**src/rtl/rx_pack_fifo_pkg.sv**
```systemverilog
// -----------------------------------------------------------------------------
// rx_pack_fifo_pkg
// Shared constants and helpers for the receive byte-packing FIFO.
//   BYTE_W      : width of one received byte lane (8)
//   pack_cnt_w(): width of the packer byte counter for a given word width,
//                 wide enough to hold 0..BYTES
// -----------------------------------------------------------------------------
package rx_pack_fifo_pkg;

  localparam int BYTE_W = 8;

  function automatic int pack_cnt_w(input int width);
    return $clog2(width / BYTE_W) + 1;
  endfunction

endpackage

```
**src/rtl/rx_byte_packer.sv**
```systemverilog
// -----------------------------------------------------------------------------
// rx_byte_packer
// Assembles accepted bytes into little-endian words. The word being closed
// (full word or byte_last_i) is presented combinationally with push_o in the
// same cycle as the closing byte, so the FIFO writes it on that edge.
//
// Ports
//   clk, resetn    : clock, async active-low reset
//   flush_i        : synchronous clear of count and partial word
//   byte_acc_i     : byte accepted this cycle (valid && ready, qualified above)
//   byte_data_i    : accepted byte
//   byte_last_i    : close the partial word after this byte
//   word_o         : word to store (unfilled lanes zero)
//   push_o         : word_o is to be written this cycle
//   pack_cnt_o     : bytes currently held
// -----------------------------------------------------------------------------
module rx_byte_packer
  import rx_pack_fifo_pkg::*;
#(
  parameter int WIDTH = 32
) (
  input  logic                          clk,
  input  logic                          resetn,
  input  logic                          flush_i,
  input  logic                          byte_acc_i,
  input  logic [BYTE_W-1:0]             byte_data_i,
  input  logic                          byte_last_i,
  output logic [WIDTH-1:0]              word_o,
  output logic                          push_o,
  output logic [pack_cnt_w(WIDTH)-1:0]  pack_cnt_o
);

  localparam int BYTES = WIDTH / BYTE_W;
  localparam int CW    = pack_cnt_w(WIDTH);

  logic [WIDTH-1:0] data_q, data_d;
  logic [WIDTH-1:0] merged;
  logic [CW-1:0]    cnt_q, cnt_d;
  logic             word_done;

  // Current partial word with the incoming byte dropped into lane cnt_q.
  // Lanes above cnt_q are still zero because data_q is cleared on every push.
  always_comb begin
    merged = data_q;
    for (int i = 0; i < BYTES; i++) begin
      if (cnt_q == CW'(i)) begin
        merged[i*BYTE_W +: BYTE_W] = byte_data_i;
      end
    end
  end

  assign word_done = byte_acc_i && (byte_last_i || (cnt_q == CW'(BYTES - 1)));

  always_comb begin
    data_d = data_q;
    cnt_d  = cnt_q;
    if (flush_i || word_done) begin
      data_d = '0;
      cnt_d  = '0;
    end else if (byte_acc_i) begin
      data_d = merged;
      cnt_d  = cnt_q + CW'(1);
    end
  end

  always_ff @(posedge clk or negedge resetn) begin
    if (!resetn) begin
      data_q <= '0;
      cnt_q  <= '0;
    end else begin
      data_q <= data_d;
      cnt_q  <= cnt_d;
    end
  end

  assign word_o     = merged;
  assign push_o     = word_done;
  assign pack_cnt_o = cnt_q;

endmodule

```
**src/rtl/rx_pack_fifo.sv**
```systemverilog
// -----------------------------------------------------------------------------
// rx_pack_fifo
// Receive path: bytes are packed little-endian into WIDTH-bit words by
// rx_byte_packer and stored in a DEPTH-entry FIFO. Read side is either
// first-word-fall-through (FWFT=1) or registered with one-cycle latency.
//
// Ports
//   clk, resetn        : clock, async active-low reset
//   flush_i            : synchronous clear of FIFO, packer and rd_valid_o
//   byte_valid_i/_data_i/_last_i, byte_ready_o : byte input handshake
//   rd_en_i            : pop request
//   rd_data_o          : read word (head when FWFT=1, registered when FWFT=0)
//   rd_valid_o         : rd_data_o valid
//   empty_o, full_o    : occupancy flags
//   level_o            : stored word count, 0..DEPTH
//   pack_cnt_o         : bytes held in the packer
//   watermark_i, wm_o  : wm_o = level_o >= watermark_i
//   ovf_o, udf_o       : sticky dropped-byte / empty-pop flags
//   err_clr_i          : clears ovf_o/udf_o (a same-cycle set wins)
// -----------------------------------------------------------------------------
module rx_pack_fifo
  import rx_pack_fifo_pkg::*;
#(
  parameter int WIDTH = 32,
  parameter int DEPTH = 16,
  parameter int FWFT  = 1
) (
  input  logic                          clk,
  input  logic                          resetn,
  input  logic                          flush_i,
  input  logic                          byte_valid_i,
  input  logic [BYTE_W-1:0]             byte_data_i,
  input  logic                          byte_last_i,
  output logic                          byte_ready_o,
  input  logic                          rd_en_i,
  output logic [WIDTH-1:0]              rd_data_o,
  output logic                          rd_valid_o,
  output logic                          empty_o,
  output logic                          full_o,
  output logic [$clog2(DEPTH):0]        level_o,
  output logic [pack_cnt_w(WIDTH)-1:0]  pack_cnt_o,
  input  logic [$clog2(DEPTH):0]        watermark_i,
  output logic                          wm_o,
  output logic                          ovf_o,
  output logic                          udf_o,
  input  logic                          err_clr_i
);

  localparam int AW = $clog2(DEPTH);
  localparam logic [AW:0] FULL_LVL = (AW+1)'(DEPTH);

  logic [WIDTH-1:0] mem_q [DEPTH];
  logic [AW-1:0]    wr_ptr_q, wr_ptr_d;
  logic [AW-1:0]    rd_ptr_q, rd_ptr_d;
  logic [AW:0]      level_q, level_d;
  logic             ovf_q, ovf_d;
  logic             udf_q, udf_d;

  logic             full, empty;
  logic             byte_acc, pop, push;
  logic             ovf_set, udf_set;
  logic [WIDTH-1:0] pack_word;

  assign full  = (level_q == FULL_LVL);
  assign empty = (level_q == '0);

  assign byte_ready_o = !full && !flush_i;
  assign byte_acc     = byte_valid_i && byte_ready_o;
  // Flush overrides a pop and also masks it from the underflow flag.
  assign pop          = rd_en_i && !empty && !flush_i;
  assign ovf_set      = byte_valid_i && !byte_ready_o && !flush_i;
  assign udf_set      = rd_en_i && empty && !flush_i;

  rx_byte_packer #(
    .WIDTH (WIDTH)
  ) u_packer (
    .clk         (clk),
    .resetn      (resetn),
    .flush_i     (flush_i),
    .byte_acc_i  (byte_acc),
    .byte_data_i (byte_data_i),
    .byte_last_i (byte_last_i),
    .word_o      (pack_word),
    .push_o      (push),
    .pack_cnt_o  (pack_cnt_o)
  );

  // push can only occur when not full and not flushing (byte_ready_o gates it),
  // so storage never overruns and flush never races a write.
  always_comb begin
    wr_ptr_d = wr_ptr_q;
    rd_ptr_d = rd_ptr_q;
    level_d  = level_q;
    if (flush_i) begin
      wr_ptr_d = '0;
      rd_ptr_d = '0;
      level_d  = '0;
    end else begin
      if (push) wr_ptr_d = wr_ptr_q + AW'(1);
      if (pop)  rd_ptr_d = rd_ptr_q + AW'(1);
      case ({push, pop})
        2'b10:   level_d = level_q + (AW+1)'(1);
        2'b01:   level_d = level_q - (AW+1)'(1);
        default: level_d = level_q;
      endcase
    end
  end

  always_comb begin
    ovf_d = ovf_q;
    udf_d = udf_q;
    if (err_clr_i) begin
      ovf_d = 1'b0;
      udf_d = 1'b0;
    end
    if (ovf_set) ovf_d = 1'b1;
    if (udf_set) udf_d = 1'b1;
  end

  always_ff @(posedge clk or negedge resetn) begin
    if (!resetn) begin
      wr_ptr_q <= '0;
      rd_ptr_q <= '0;
      level_q  <= '0;
      ovf_q    <= 1'b0;
      udf_q    <= 1'b0;
    end else begin
      wr_ptr_q <= wr_ptr_d;
      rd_ptr_q <= rd_ptr_d;
      level_q  <= level_d;
      ovf_q    <= ovf_d;
      udf_q    <= udf_d;
    end
  end

  // Storage is deliberately not reset.
  always_ff @(posedge clk) begin
    if (push) begin
      mem_q[wr_ptr_q] <= pack_word;
    end
  end

  generate
    if (FWFT != 0) begin : g_fwft
      // Masked while empty so the output is defined (zero) out of reset.
      assign rd_data_o  = empty ? '0 : mem_q[rd_ptr_q];
      assign rd_valid_o = !empty;
    end else begin : g_reg
      logic [WIDTH-1:0] rd_data_q;
      logic             rd_valid_q;

      always_ff @(posedge clk or negedge resetn) begin
        if (!resetn) begin
          rd_data_q  <= '0;
          rd_valid_q <= 1'b0;
        end else begin
          rd_valid_q <= pop;
          if (pop) begin
            rd_data_q <= mem_q[rd_ptr_q];
          end
        end
      end

      assign rd_data_o  = rd_data_q;
      assign rd_valid_o = rd_valid_q;
    end
  endgenerate

  assign empty_o = empty;
  assign full_o  = full;
  assign level_o = level_q;
  assign wm_o    = (level_q >= watermark_i);
  assign ovf_o   = ovf_q;
  assign udf_o   = udf_q;

endmodule
```
**config.mk**
```make
export PLATFORM = ihp-sg13g2
export DESIGN_NAME = rx_pack_fifo
export DESIGN_NICKNAME = d
export VERILOG_FILES = /design/src/rtl/rx_pack_fifo_pkg.sv /design/src/rtl/rx_byte_packer.sv /design/src/rtl/rx_pack_fifo.sv
export SDC_FILE = /design/constraint.sdc
export NUM_CORES = 1
export LEC_CHECK = 0
export BUFFER_PORTS_ARGS = -buffer_cell sg13g2_buf_2
export CAP_MARGIN = 25
export CORE_MARGIN = 35
export CORE_UTILIZATION = 35
export DETAILED_ROUTE_END_ITERATION = 6
export SLEW_MARGIN = 20
export SYNTH_ARGS = -nofsm -noshare
export SYNTH_HDL_FRONTEND = slang
export SYNTH_SLANG_ARGS = --single-unit
```
**constraint.sdc**
```tcl
create_clock -name clk -period 1.5 [get_ports clk]
set_input_delay 0.3 -clock clk [delete_from_list [all_inputs] [get_ports clk]]
set_output_delay 0.3 -clock clk [all_outputs]
set_load 0.02 [all_outputs]
```
## Word-level counts from Yosys, hierarchy flattened

Memory sizes are Yosys's and may differ from the RTL's.
Index checks and enable logic that the tools add are counted.

- Muxes and demuxes: 20
- $add $sub $neg: 5
- Reduce and logical (&&, ||, !) cells: 23
- Equality and inequality tests: 6
- Magnitude comparators: 1

Operators with widths:

| cell | count |
|---|---|
| 32-bit two-way mux | 3 |
| 8-bit two-way mux | 4 |
| 4-bit two-way mux | 4 |
| 5-bit case mux with 2 select lines | 1 |
| 2-bit nonzero test | 5 |
| 1-bit logical AND | 9 |
| 4-bit by 1-bit adder with 4-bit output, second input constant | 2 |
| 3-bit by 2-bit == test with 1-bit output, second input constant | 2 |
| 3-bit two-way mux | 2 |
| 5-bit by 1-bit adder with 5-bit output, second input constant | 1 |
| 5-bit == test, second input constant | 1 |
| 5-bit greater-or-equal comparator | 1 |
| 5-bit logical NOT | 1 |
| 1-bit two-way mux | 5 |
| 5-bit two-way mux | 1 |
| 5-bit by 1-bit subtractor with 5-bit output, second input constant | 1 |
| 1-bit logical NOT | 4 |
| 3-bit by 1-bit adder with 3-bit output, second input constant | 1 |
| 3-bit by 1-bit == test with 1-bit output, second input constant | 1 |
| 3-bit logical NOT | 1 |
| 3-bit nonzero test | 1 |
| 2-bit by 1-bit == test with 1-bit output, second input constant | 1 |
| 2-bit == test, second input constant | 1 |
| 1-bit logical OR | 2 |

- Register bits: 50
- Output and inout port bits: 47
- Memories kept: 1
- Memory bits (writable): 512

Memories:

| name | words | width | rd ports | clocked after memory_dff | write ports | RTL line | RTL |
|---|---|---|---|---|---|---|---|
| mem_q | 16 | 32 | 1 | 0 | 1 | rx_pack_fifo.sv:52 | `logic [WIDTH-1:0] mem_q [DEPTH];` |

## Depth between registers and ports, before layout

Gate-level depths: netlist (run 1).

- Word-level depth: 8
- Gate-level depth with buffers: 11

## Cells and area by module

A second synthesis (run 1) with hierarchy kept.

- Cells, all modules: 1,825
- Area, all modules: 49,359.4 um^2

Modules (own cells, without submodules):

| module | times used | area each (um^2) | cells an instance |
|---|---|---|---|
| rx_pack_fifo | 1 | 45,973.8 | 1,614 |
| rx_byte_packer | 1 | 3,385.7 | 211 |

## Worst setup path before layout (run 1)

Ideal clock, no wire load.

- Path kind: register to output
- From: register rd_ptr_q[0]
- To: output rd_data_o[11]
- Slack: -0.002 ns
- Arrival time: 1.202 ns
- Buffers on the path: 2
- Stages on the path, launching flop included: 6
- Cell sequence: dfrbpq_1 buf_2 buf_1 mux4_1 mux4_1 and2_1

- Longest elaborated chain between the ends: 2

Ends and longest elaborated chain:

| what | RTL line | RTL |
|---|---|---|
| from (decl) | rx_pack_fifo.sv:54 | `logic [AW-1:0] rd_ptr_q, rd_ptr_d;` |
| from (signal assigned) | rx_pack_fifo.sv:129 | `rd_ptr_q <= rd_ptr_d;` |
| memory read 16 x 32 bit | - |  |
| 32-bit two-way mux | rx_pack_fifo.sv:146 | `assign rd_data_o = empty ? '0 : mem_q[rd_ptr_q];` |
| to (decl) | rx_pack_fifo.sv:36 | `output logic [WIDTH-1:0] rd_data_o,` |

No other way between the ends.

## Final worst setup path (run 1)

- From: register rd_ptr_q[0]
- To: output rd_data_o[30]

Same word-level chain as after synthesis.

==> reports/qor.csv, run 1 <==
stage;metric;value;unit
setup_path;worst_setup_path_end_kind;primary output;
floorplan;core_area;136600;um^2
final_layout;syn2layout_area_growth;26.48;%
logic_synthesis;syn_inst;2302;
flow_run;maxCapViolCount;0;
drt;firstDrtPassIters;4;
global_route;track_usage;6.179;%
logic_synthesis;syn_avg_cell_area;21.14;um^2
logic_synthesis;ys_seq_elements;562;
logic_synthesis;synthMuxAreaShare;12.68;%
timing;hold_ws;168.4;ps
final_layout;final_nets;3249;
logic_synthesis;yosys_warnings;1;
drt;num_vias;18800;
drt;ant_nets;0;
placed_design;gp_congestion;0.4773;
timing;tightest_slew;379.2;ps
power_and_ir_drop;powerDensity;631.7;nW/um^2
setup_path;path_class;reg2out;
setup_path;path_max_fanout;7;
global_route;grt_max_degree;17;
timing;min_period;1805;ps
clock_network;ctsLongestPathBuffers;3;
final_layout;post_layout_nonfiller_instances;3237;
logic_synthesis;yosysUniqueCellTypes;32;
final_layout;regArea;27540;um^2
timing;final.period_utilization;120.3;%
clock_network;clk_pin_slew;20;ps
placed_design;post-place-ws;-118.3;ps
power_and_ir_drop;p_leak;5178;nW
clock_network;cts_inserted_buffers;88;
final_layout;multiInputGateArea;17140;um^2
logic_synthesis;synth_comb_area_leader;multiplexers;
clock_network;root_buffer;buf_16;
drt;drc_errors;0;
floorplan;fp.dieArea;196100;um^2
timing;max_freq;554.0;MHz
floorplan;die_h;442.8;um
min_path;min_path_type;in2reg;
floorplan;initial_core_util;35.63;%
logic_synthesis;syn_area;48650;um^2
logic_synthesis;synth_compound_area_share;11.17;%
power_and_ir_drop;ir_worst_vdd;22.11;mV
logic_synthesis;ys_seq_area_share;56.59;%
global_route;antenna_found_initial;1;
logic_synthesis;yosys.area_share.simple;10.96;%
setup_path;start_kind;flip-flop;
timing;slew_violations;0;
timing;drv_fanout;1;
clock_network;clk_latency;340;ps
timing;setup_tns;-8418;ps
global_route;grt_overflow;0;
logic_synthesis;synth_xor_area_share;0.2685;%
global_route;grt_pass1_wl;141900;um
final_layout;final_cell_mix;dfrbpq_1 (555), o21ai_1 (552), nand2_1 (543);
outcome;status;finished, violations left;
setup_path;crit_arrival;1500;ps
clock_network;htree_levels;4;
clock_network;cts_tree;built;
outcome;violations;fanout limit, setup timing;
final_layout;antenna_cells;0;
placed_design;dp_hpwl;71590;um
placed_design;port_buffers;66;
drt;wl;95200;um
final_layout;drive_above_1_share;15.88;%
final_layout;layout_commonest_cell;dfrbpq_1;
timing;fin_skew;7.952;ps
timing;rsz0062_at_grt;yes;
floorplan;rows;97;
timing;finalSetupViolCount;33;
drt;avgRoutedWirePerCell;29.41;um
timing;timing.slew.headroom;84.88;%
drt;via_per_inst;5.809;
floorplan;io_pins;67;
floorplan;die_x;442.8;um
clock_network;postCtsHoldBufs;0;
clock_network;cts.sinks;562;
global_route;first_global_vias;19360;
final_layout;final_util;45.06;%
logic_synthesis;synthFlopType;dfrbpq_1;
drt;drtIter0Drc;867;
placed_design;placedCellCount;3074;
floorplan;nWellTaps;0;
final_layout;num-fill-cells;7655;
timing;hold_viol;0;
timing;postLayoutSetupSlackWorst;-305.0;ps
setup_path;required;1200;ps
## state kept, by name (all words and copies together) (netlist names)
name and cells:
wr_ptr_q 4, udf_o 1, u_packer.data_q 32, u_packer.pack_cnt_o 3, rd_ptr_q 4, level_o 5
ovf_o 1, mem_q 512
## cell type report
cell class | instances | area share (%)
multi-input combinational | 1464 | 27.85
inverter | 21 | 0.1975
clock buffer | 98 | 7.224
sequential | 562 | 44.76
tie | 512 | 6.038
timing repair buffer | 580 | 13.93
## stage by stage
stage	power [mW]	instance area [um^2]
global placement	24.23	54490
global route	39.74	61540
detailed placement	24.26	54500
CTS	38.76	60090
finish	38.87	61540
floorplan	23.33	52360
## cells by family (layout without fill, tap and decap cells)
family                    count (synthesis)  count (layout)
and+or+nand+nor                         695             695
AOI/OAI and AO/OA                       596             596
DFF                                     562             562
xor gates and xnor gates                  9               9
other                                     1             512
buffers and inverters                   275             699
muxes                                   164             164
## critical path, cell delays in order (launching register included)
cell      delay (ps)
dfrbpq_2         230
buf_16           110
buf_16            90
buf_1             90
mux4_1           250
mux4_1           220
and2_2           100
buf_8             80
## cell usage after synthesis, drive strengths merged, types with 3 or more instances
master,n,area (um^2)
mux4,160,6096
dfrbpq,562,27530
nand3b,4,50.80
nand4,6,65.32
mux2,4,72.58
nor3,10,127.0
inv,21,114.3
o21ai,552,5008
nor2,40,290.3
nor2b,15,136.1
buf,254,3935
a221oi,4,58.06
and3,3,38.10
nand2b,12,108.9
nand3,16,145.2
nand2,549,3984
xnor2,5,72.58
a21oi,37,335.7
and2,33,299.4
xor2,4,58.06
or3,4,50.80
## layer usage
metal / global-route usage [%] / vias up / wire, um
Metal1: - / 9958 / -
Metal2: 14.66 / 8620 / 50670
Metal3: 10.42 / 223 / 43230
Metal4: 0 / 2 / 1288
Metal5: 0 / - / 14
## power breakdown
part | internal, mW | switching (mW)
combinational | 2.55 | 1.44
sequential | 20.6 | 0.0988
clock | 9.48 | 4.65
total | 32.7 | 6.19
## worst paths after layout
check                              from                   to  slack [ps]  cells after the start
max                         rd_ptr_q[0]        rd_data_o[30]        -300                      7
min in group asynchronous        resetn           level_o[2]         210                      1
max reg2reg                  level_o[2]         mem_q[3][31]          30                     11
min                           err_clr_i                ovf_o         170                      3
min reg2reg                mem_q[1][26]         mem_q[1][26]         280                      2
max in group asynchronous        resetn  u_packer.data_q[17]         920                      3
## timing repair
action | in CTS | in global routing
pin swaps | 21 | 22
gates resized for setup | 89 | 131
setup endpoints to repair | 96 | 469
setup buffers | 19 | 46
Power figures use the tool's default switching activity.
==> inputs of run 2 (changes only) <==
==> constraint.sdc (replaced) <==
create_clock -name clk -period 1.5 [get_ports clk]
set_input_delay 0.3 -clock clk [delete_from_list [all_inputs] [get_ports clk]]
set_output_delay 0.3 -clock clk [all_outputs]
set_load 0.005 [all_outputs]
==> reports/qor.csv, run 2 (synthesized netlist as in run 1, its figures left out) <==
stage;metric;value;unit
outcome;status;finished, violations left;
outcome;violations;fanout limit, setup timing;
setup_path;critPathBufInv;4;
setup_path;r2r_end;mem_q[5][13];
setup_path;crit_arrival;1550;ps
timing;setup_tns;-22930;ps
min_path;hold_depth;3;
global_route;first_global_vias;19190;
power_and_ir_drop;pwr-share-comb;10.1;%
clock_network;ctsLongestPathBuffers;3;
final_layout;layout_commonest_cell;dfrbpq_1;
floorplan;rows;97;
setup_path;cp.depth;7;
drt;wl_metal4;3014;um
global_route;track_usage;6.096;%
power_and_ir_drop;p_leak;4980;nW
drt;drc_errors;0;
setup_path;critPathTopFamily;multiplexers;
placed_design;gp_congestion;0.4755;
floorplan;fp.dieArea;196100;um^2
power_and_ir_drop;finalPower;38.89;mW
drt;dr_wl_metal3;43640;um
flow_run;maxCapViolCount;0;
power_and_ir_drop;ir_worst_vdd;51.60;mV
clock_network;postCtsHoldBufs;0;
power_and_ir_drop;p_switching;6.231;mW
min_path;min_from;err_clr_i;
setup_path;crit_chain;buf_2 -> buf_16 -> buf_16 -> mux4_1 -> mux4_1 -> and2_1 -> buf_2;
power_and_ir_drop;swShare;16.02;%
drt;ant_nets;0;
final_layout;post_layout_nonfiller_instances;3311;
timing;hold_viol;0;
drt;drtIter0Drc;894;
power_and_ir_drop;internal_power;32.65;mW
power_and_ir_drop;seq_power_share;53.4;%
clock_network;cts.sinks;562;
timing;max_freq;540.7;MHz
power_and_ir_drop;powerDensity;572.7;nW/um^2
final_layout;syn2layout_area_growth;39.55;%
clock_network;cts_tree;built;
timing;fin_skew;21.26;ps
timing;rsz0062_at_grt;yes;
setup_path;path_class;reg2out;
global_route;grt_pass1_wl;140700;um
timing;timing.slew.headroom;85.39;%
floorplan;core_area;136600;um^2
placed_design;dp_hpwl;71780;um
drt;wl_metal2;56380;um
placed_design;post-place-ws;-158.5;ps
timing;drv_fanout;1;
clock_network;cts_inserted_buffers;88;
setup_path;worst_path_max_delay_cell;mux4_1;
drt;via_per_inst;5.951;
drt;num_vias;19700;
timing;tightest_slew;366.3;ps
timing;slew_violations;0;
final_layout;final_cell_mix;dfrbpq_1 (555), o21ai_1 (552), tiehi (512);
timing;final.period_utilization;123.3;%
clock_network;htree_levels;4;
global_route;grt_max_degree;17;
placed_design;port_buffers;66;
clock_network;root_buffer;buf_16;
setup_path;rrSetupSlack;-140;ps
min_path;min_path_type;in2reg;
clock_network;clk_latency;350;ps
final_layout;drive_above_1_share;22.35;%
setup_path;r2r_start;level_o[0];
timing;postLayoutSetupSlackWorst;-349.6;ps
setup_path;path_max_fanout;8;
final_layout;antenna_cells;0;
final_layout;largest_reg_flops;512;
setup_path;required;1200;ps
placed_design;placedCellCount;3068;
final_layout;registers.top_by_ff_count;mem_q;
power_and_ir_drop;clkPwrFrac;36.5;%
drt;firstDrtPassIters;5;
timing;finalSetupViolCount;332;
min_path;hold_end;udf_o;
floorplan;nWellTaps;0;
drt;avgRoutedWirePerCell;31.15;um
final_layout;final_nets;3323;
setup_path;worst_setup_path_end_kind;primary output;
setup_path;slowest_delay;260;ps
global_route;antenna_found_initial;2;
setup_path;ff2ff_path_depth;11;
setup_path;start_kind;flip-flop;
floorplan;initial_core_util;35.63;%
floorplan;io_pins;67;
floorplan;die_x;442.8;um
global_route;grt_overflow;0;
final_layout;final_area;67900;um^2
drt;wl;103100;um
placed_design;postPlaceCellArea;54610;um^2
timing;min_period;1850;ps
floorplan;die_h;442.8;um
clock_network;clk_pin_slew;30;ps
==> run 2: changes by cell type in the layout (fill, tap and decap cells not counted), sizes merged <==
cell | previous run | this run
buf | 678 | 752
==> run 2: power by group through the flow <==
stage	sequential [mW]	clock (mW)	combinational (mW)
6_report	20.8	14.2	3.95
5_1_grt	20.8	14.8	4.16
4_1_cts	20.7	14.2	3.48
3_5_place_dp	20.9	0	3.22
3_3_place_gp	20.9	0	3.20
2_1_floorplan	20.9	0	2.41
==> run 2: layout make-up <==
class,instances,area [um^2]
clock buffers,98,4445
fillers,7003,68670
inverters,21,121.6
multi-input cells,1464,17550
flip-flops and latches,562,27540
tie cells,512,3716
repair buffers,654,14520
==> run 2: tightest hold or removal path, cell delays in order <==
cell and delay [ps]:
buf_2 50, nand2b_1 60, o21ai_1 40
==> run 2: routing by layer <==
metal   vias up  global-route usage (%)  part of all wire, %
Metal1    10120                       -                    -
Metal2     9170                   14.42                   55
Metal3      403                   10.22                   42
Metal4       12                  0.1156                  2.9
Metal5        -                       0                0.093
==> run 2: per-stage QoR <==
step | utilization [%] | hold slack [ps]
floorplan | - | 260.5
global placement | 39.97 | 269.3
detailed placement | 39.98 | 274.9
CTS | 43.72 | 101.3
global route | 49.72 | 51.65
finish | 49.72 | 151.2
==> run 2: worst max path at each step <==
stage                           start            end  slack [ps]
after global routing      rd_ptr_q[0]   rd_data_o[7]        -500
after CTS                 rd_ptr_q[0]   rd_data_o[5]        -390
after detailed placement  byte_last_i    mem_q[3][5]        -160
after floorplan           rd_ptr_q[0]  rd_data_o[11]          40
after global placement    byte_last_i   mem_q[9][26]        -120
final                     rd_ptr_q[0]   rd_data_o[7]        -350
==> run 2: timing repair <==
| action | in CTS | in global routing |
|---|---|---|
| gates resized for setup | 56 | 714 |
| pin swaps | 13 | 115 |
| setup endpoints to repair | 113 | 484 |
| setup buffers | 18 | 141 |
==> inputs of run 3 (changes only) <==
Settings changed: CORE_UTILIZATION 35 to 55, PLACE_DENSITY set to 0.78.
==> reports/qor.csv, run 3 (synthesized netlist as in run 1, its figures left out) <==
stage;metric;value;unit
outcome;status;finished, violations left;
outcome;violations;fanout limit, setup timing;
drt;wl;127000;um
final_layout;post_layout_nonfiller_instances;3263;
placed_design;port_buffers;66;
final_layout;largest_reg_flops;512;
floorplan;die_x;367.4;um
timing;fin_skew;21.32;ps
global_route;grt_overflow;0;
floorplan;die_h;367.4;um
timing;rsz0062_at_grt;yes;
drt;avgRoutedWirePerCell;38.91;um
timing;min_period;1791;ps
global_route;first_global_vias;20480;
drt;drtIter0Drc;2108;
global_route;grt_max_degree;17;
final_layout;drive_above_1_share;18.39;%
timing;final.period_utilization;119.4;%
drt;via_per_inst;7.050;
setup_path;critPathBufInv;3;
drt;num_vias;23000;
timing;hold_viol;0;
flow_run;maxCapViolCount;0;
setup_path;cp_common_cell;mux4_1;
clock_network;clk_latency;350;ps
global_route;antenna_found_initial;0;
setup_path;ff2ff_path_depth;14;
final_layout;final_nets;3275;
clock_network;ctsLongestPathBuffers;3;
setup_path;crit_chain;buf_8 -> buf_4 -> mux4_1 -> mux4_1 -> and2_1 -> buf_2;
setup_path;critPathTopFamily;multiplexers;
final_layout;antenna_cells;0;
floorplan;core_area;86480;um^2
timing;tightest_slew;457.6;ps
final_layout;layout_commonest_cell;dfrbpq_1;
clock_network;root_buffer;buf_16;
clock_network;htree_levels;4;
global_route;track_usage;9.732;%
timing;timing.slew.headroom;81.75;%
drt;wl_metal2;64340;um
floorplan;initial_core_util;56.26;%
timing;drv_fanout;1;
setup_path;required;1200;ps
timing;finalSetupViolCount;213;
setup_path;slowest_delay;250;ps
timing;setup_tns;-13120;ps
min_path;min_path_type;in2reg;
setup_path;worst_path_max_delay_cell;mux4_1;
power_and_ir_drop;powerDensity;617.2;nW/um^2
timing;slew_violations;0;
setup_path;worst_setup_path_end_kind;primary output;
drt;dr_wl_metal3;48030;um
clock_network;cts_tree;built;
final_layout;syn2layout_area_growth;30.46;%
clock_network;cts.sinks;562;
placed_design;placedCellCount;3074;
drt;ant_nets;0;
setup_path;crit_arrival;1490;ps
clock_network;cts_inserted_buffers;88;
drt;drc_errors;0;
placed_design;dp_hpwl;75010;um
floorplan;fp.dieArea;135000;um^2
drt;firstDrtPassIters;5;
drt;wl_metal4;14380;um
power_and_ir_drop;p_leak;2102;nW
final_layout;registers.top_by_ff_count;mem_q;
floorplan;nWellTaps;0;
timing;max_freq;558.5;MHz
setup_path;start_kind;flip-flop;
min_path;hold_depth;3;
placed_design;gp_congestion;0.4885;
power_and_ir_drop;ir_worst_vdd;19.01;mV
setup_path;path_class;reg2out;
global_route;grt_pass1_wl;156700;um
setup_path;path_max_fanout;8;
clock_network;postCtsHoldBufs;0;
setup_path;cp.depth;6;
final_layout;final_cell_mix;dfrbpq_1 (553), o21ai_1 (552), nand2_1 (516);
clock_network;clk_pin_slew;30;ps
timing;postLayoutSetupSlackWorst;-290.6;ps
floorplan;io_pins;67;
floorplan;rows;77;
==> run 3: worst register-to-register path: cells and delay by family, from the launching register on <==
family | cells | stage delay (ps)
compound gates | 2 | 140
buf+inv | 9 | 870
simple gates | 3 | 280
flops | 1 | 190
==> run 3: final cells by class <==
type | count | area [um^2]
Sequential cell | 562 | 27550
Fill cell | 2942 | 23000
Multi-Input combinational cell | 1464 | 17250
Timing Repair Buffer | 606 | 10390
Clock buffer | 98 | 4445
Tie cell | 512 | 3716
Inverter | 21 | 121.6
==> run 3: power by group <==
| group | internal [mW] | switching, mW |
|---|---|---|
| Clock | 9.48 | 4.85 |
| Combinational | 2.55 | 1.54 |
| Sequential | 20.6 | 0.110 |
==> run 3: what timing repair did <==
| action | in CTS | in global routing |
|---|---|---|
| setup buffers | 28 | 70 |
| setup endpoints to repair | 260 | 514 |
| gates resized for setup | 87 | 363 |
| gates cloned | 0 | 0 |
| pin swaps | 16 | 49 |
==> run 3: path summary, 6_finish.rpt <==
check,start,endpoint,slack (ps)
max,rd_ptr_q[2],rd_data_o[10],-290
min,err_clr_i,ovf_o,160
max reg2reg,level_o[2],mem_q[10][9],-130
min reg2reg,mem_q[2][0],mem_q[2][0],280
max in group asynchronous,resetn,u_packer.data_q[14],640
min in group asynchronous,resetn,level_o[0],230
==> run 3: routing by layer <==
layer   track usage (%)  vias up  share of wire [%]
Metal1                -    10020                  -
Metal2            24.88    11150                 51
Metal3            14.48     1809                 38
Metal4           0.6354       25                 11
Metal5                0        -               0.16
==> run 3: metrics by stage <==
stage	area [um^2]	total power, mW	setup WS [ps]	hold slack [ps]	utilization [%]
after floorplan	52360	23.27	36.21	260.5	-
after global placement	54340	24.13	-35.89	270.3	62.84
after detailed placement	54350	24.21	-75.02	275.8	62.85
after CTS	59890	38.63	-323.6	127.0	69.26
after global routing	63480	39.77	-432.4	50.92	73.40
final	63480	39.17	-290.6	157.1	73.40
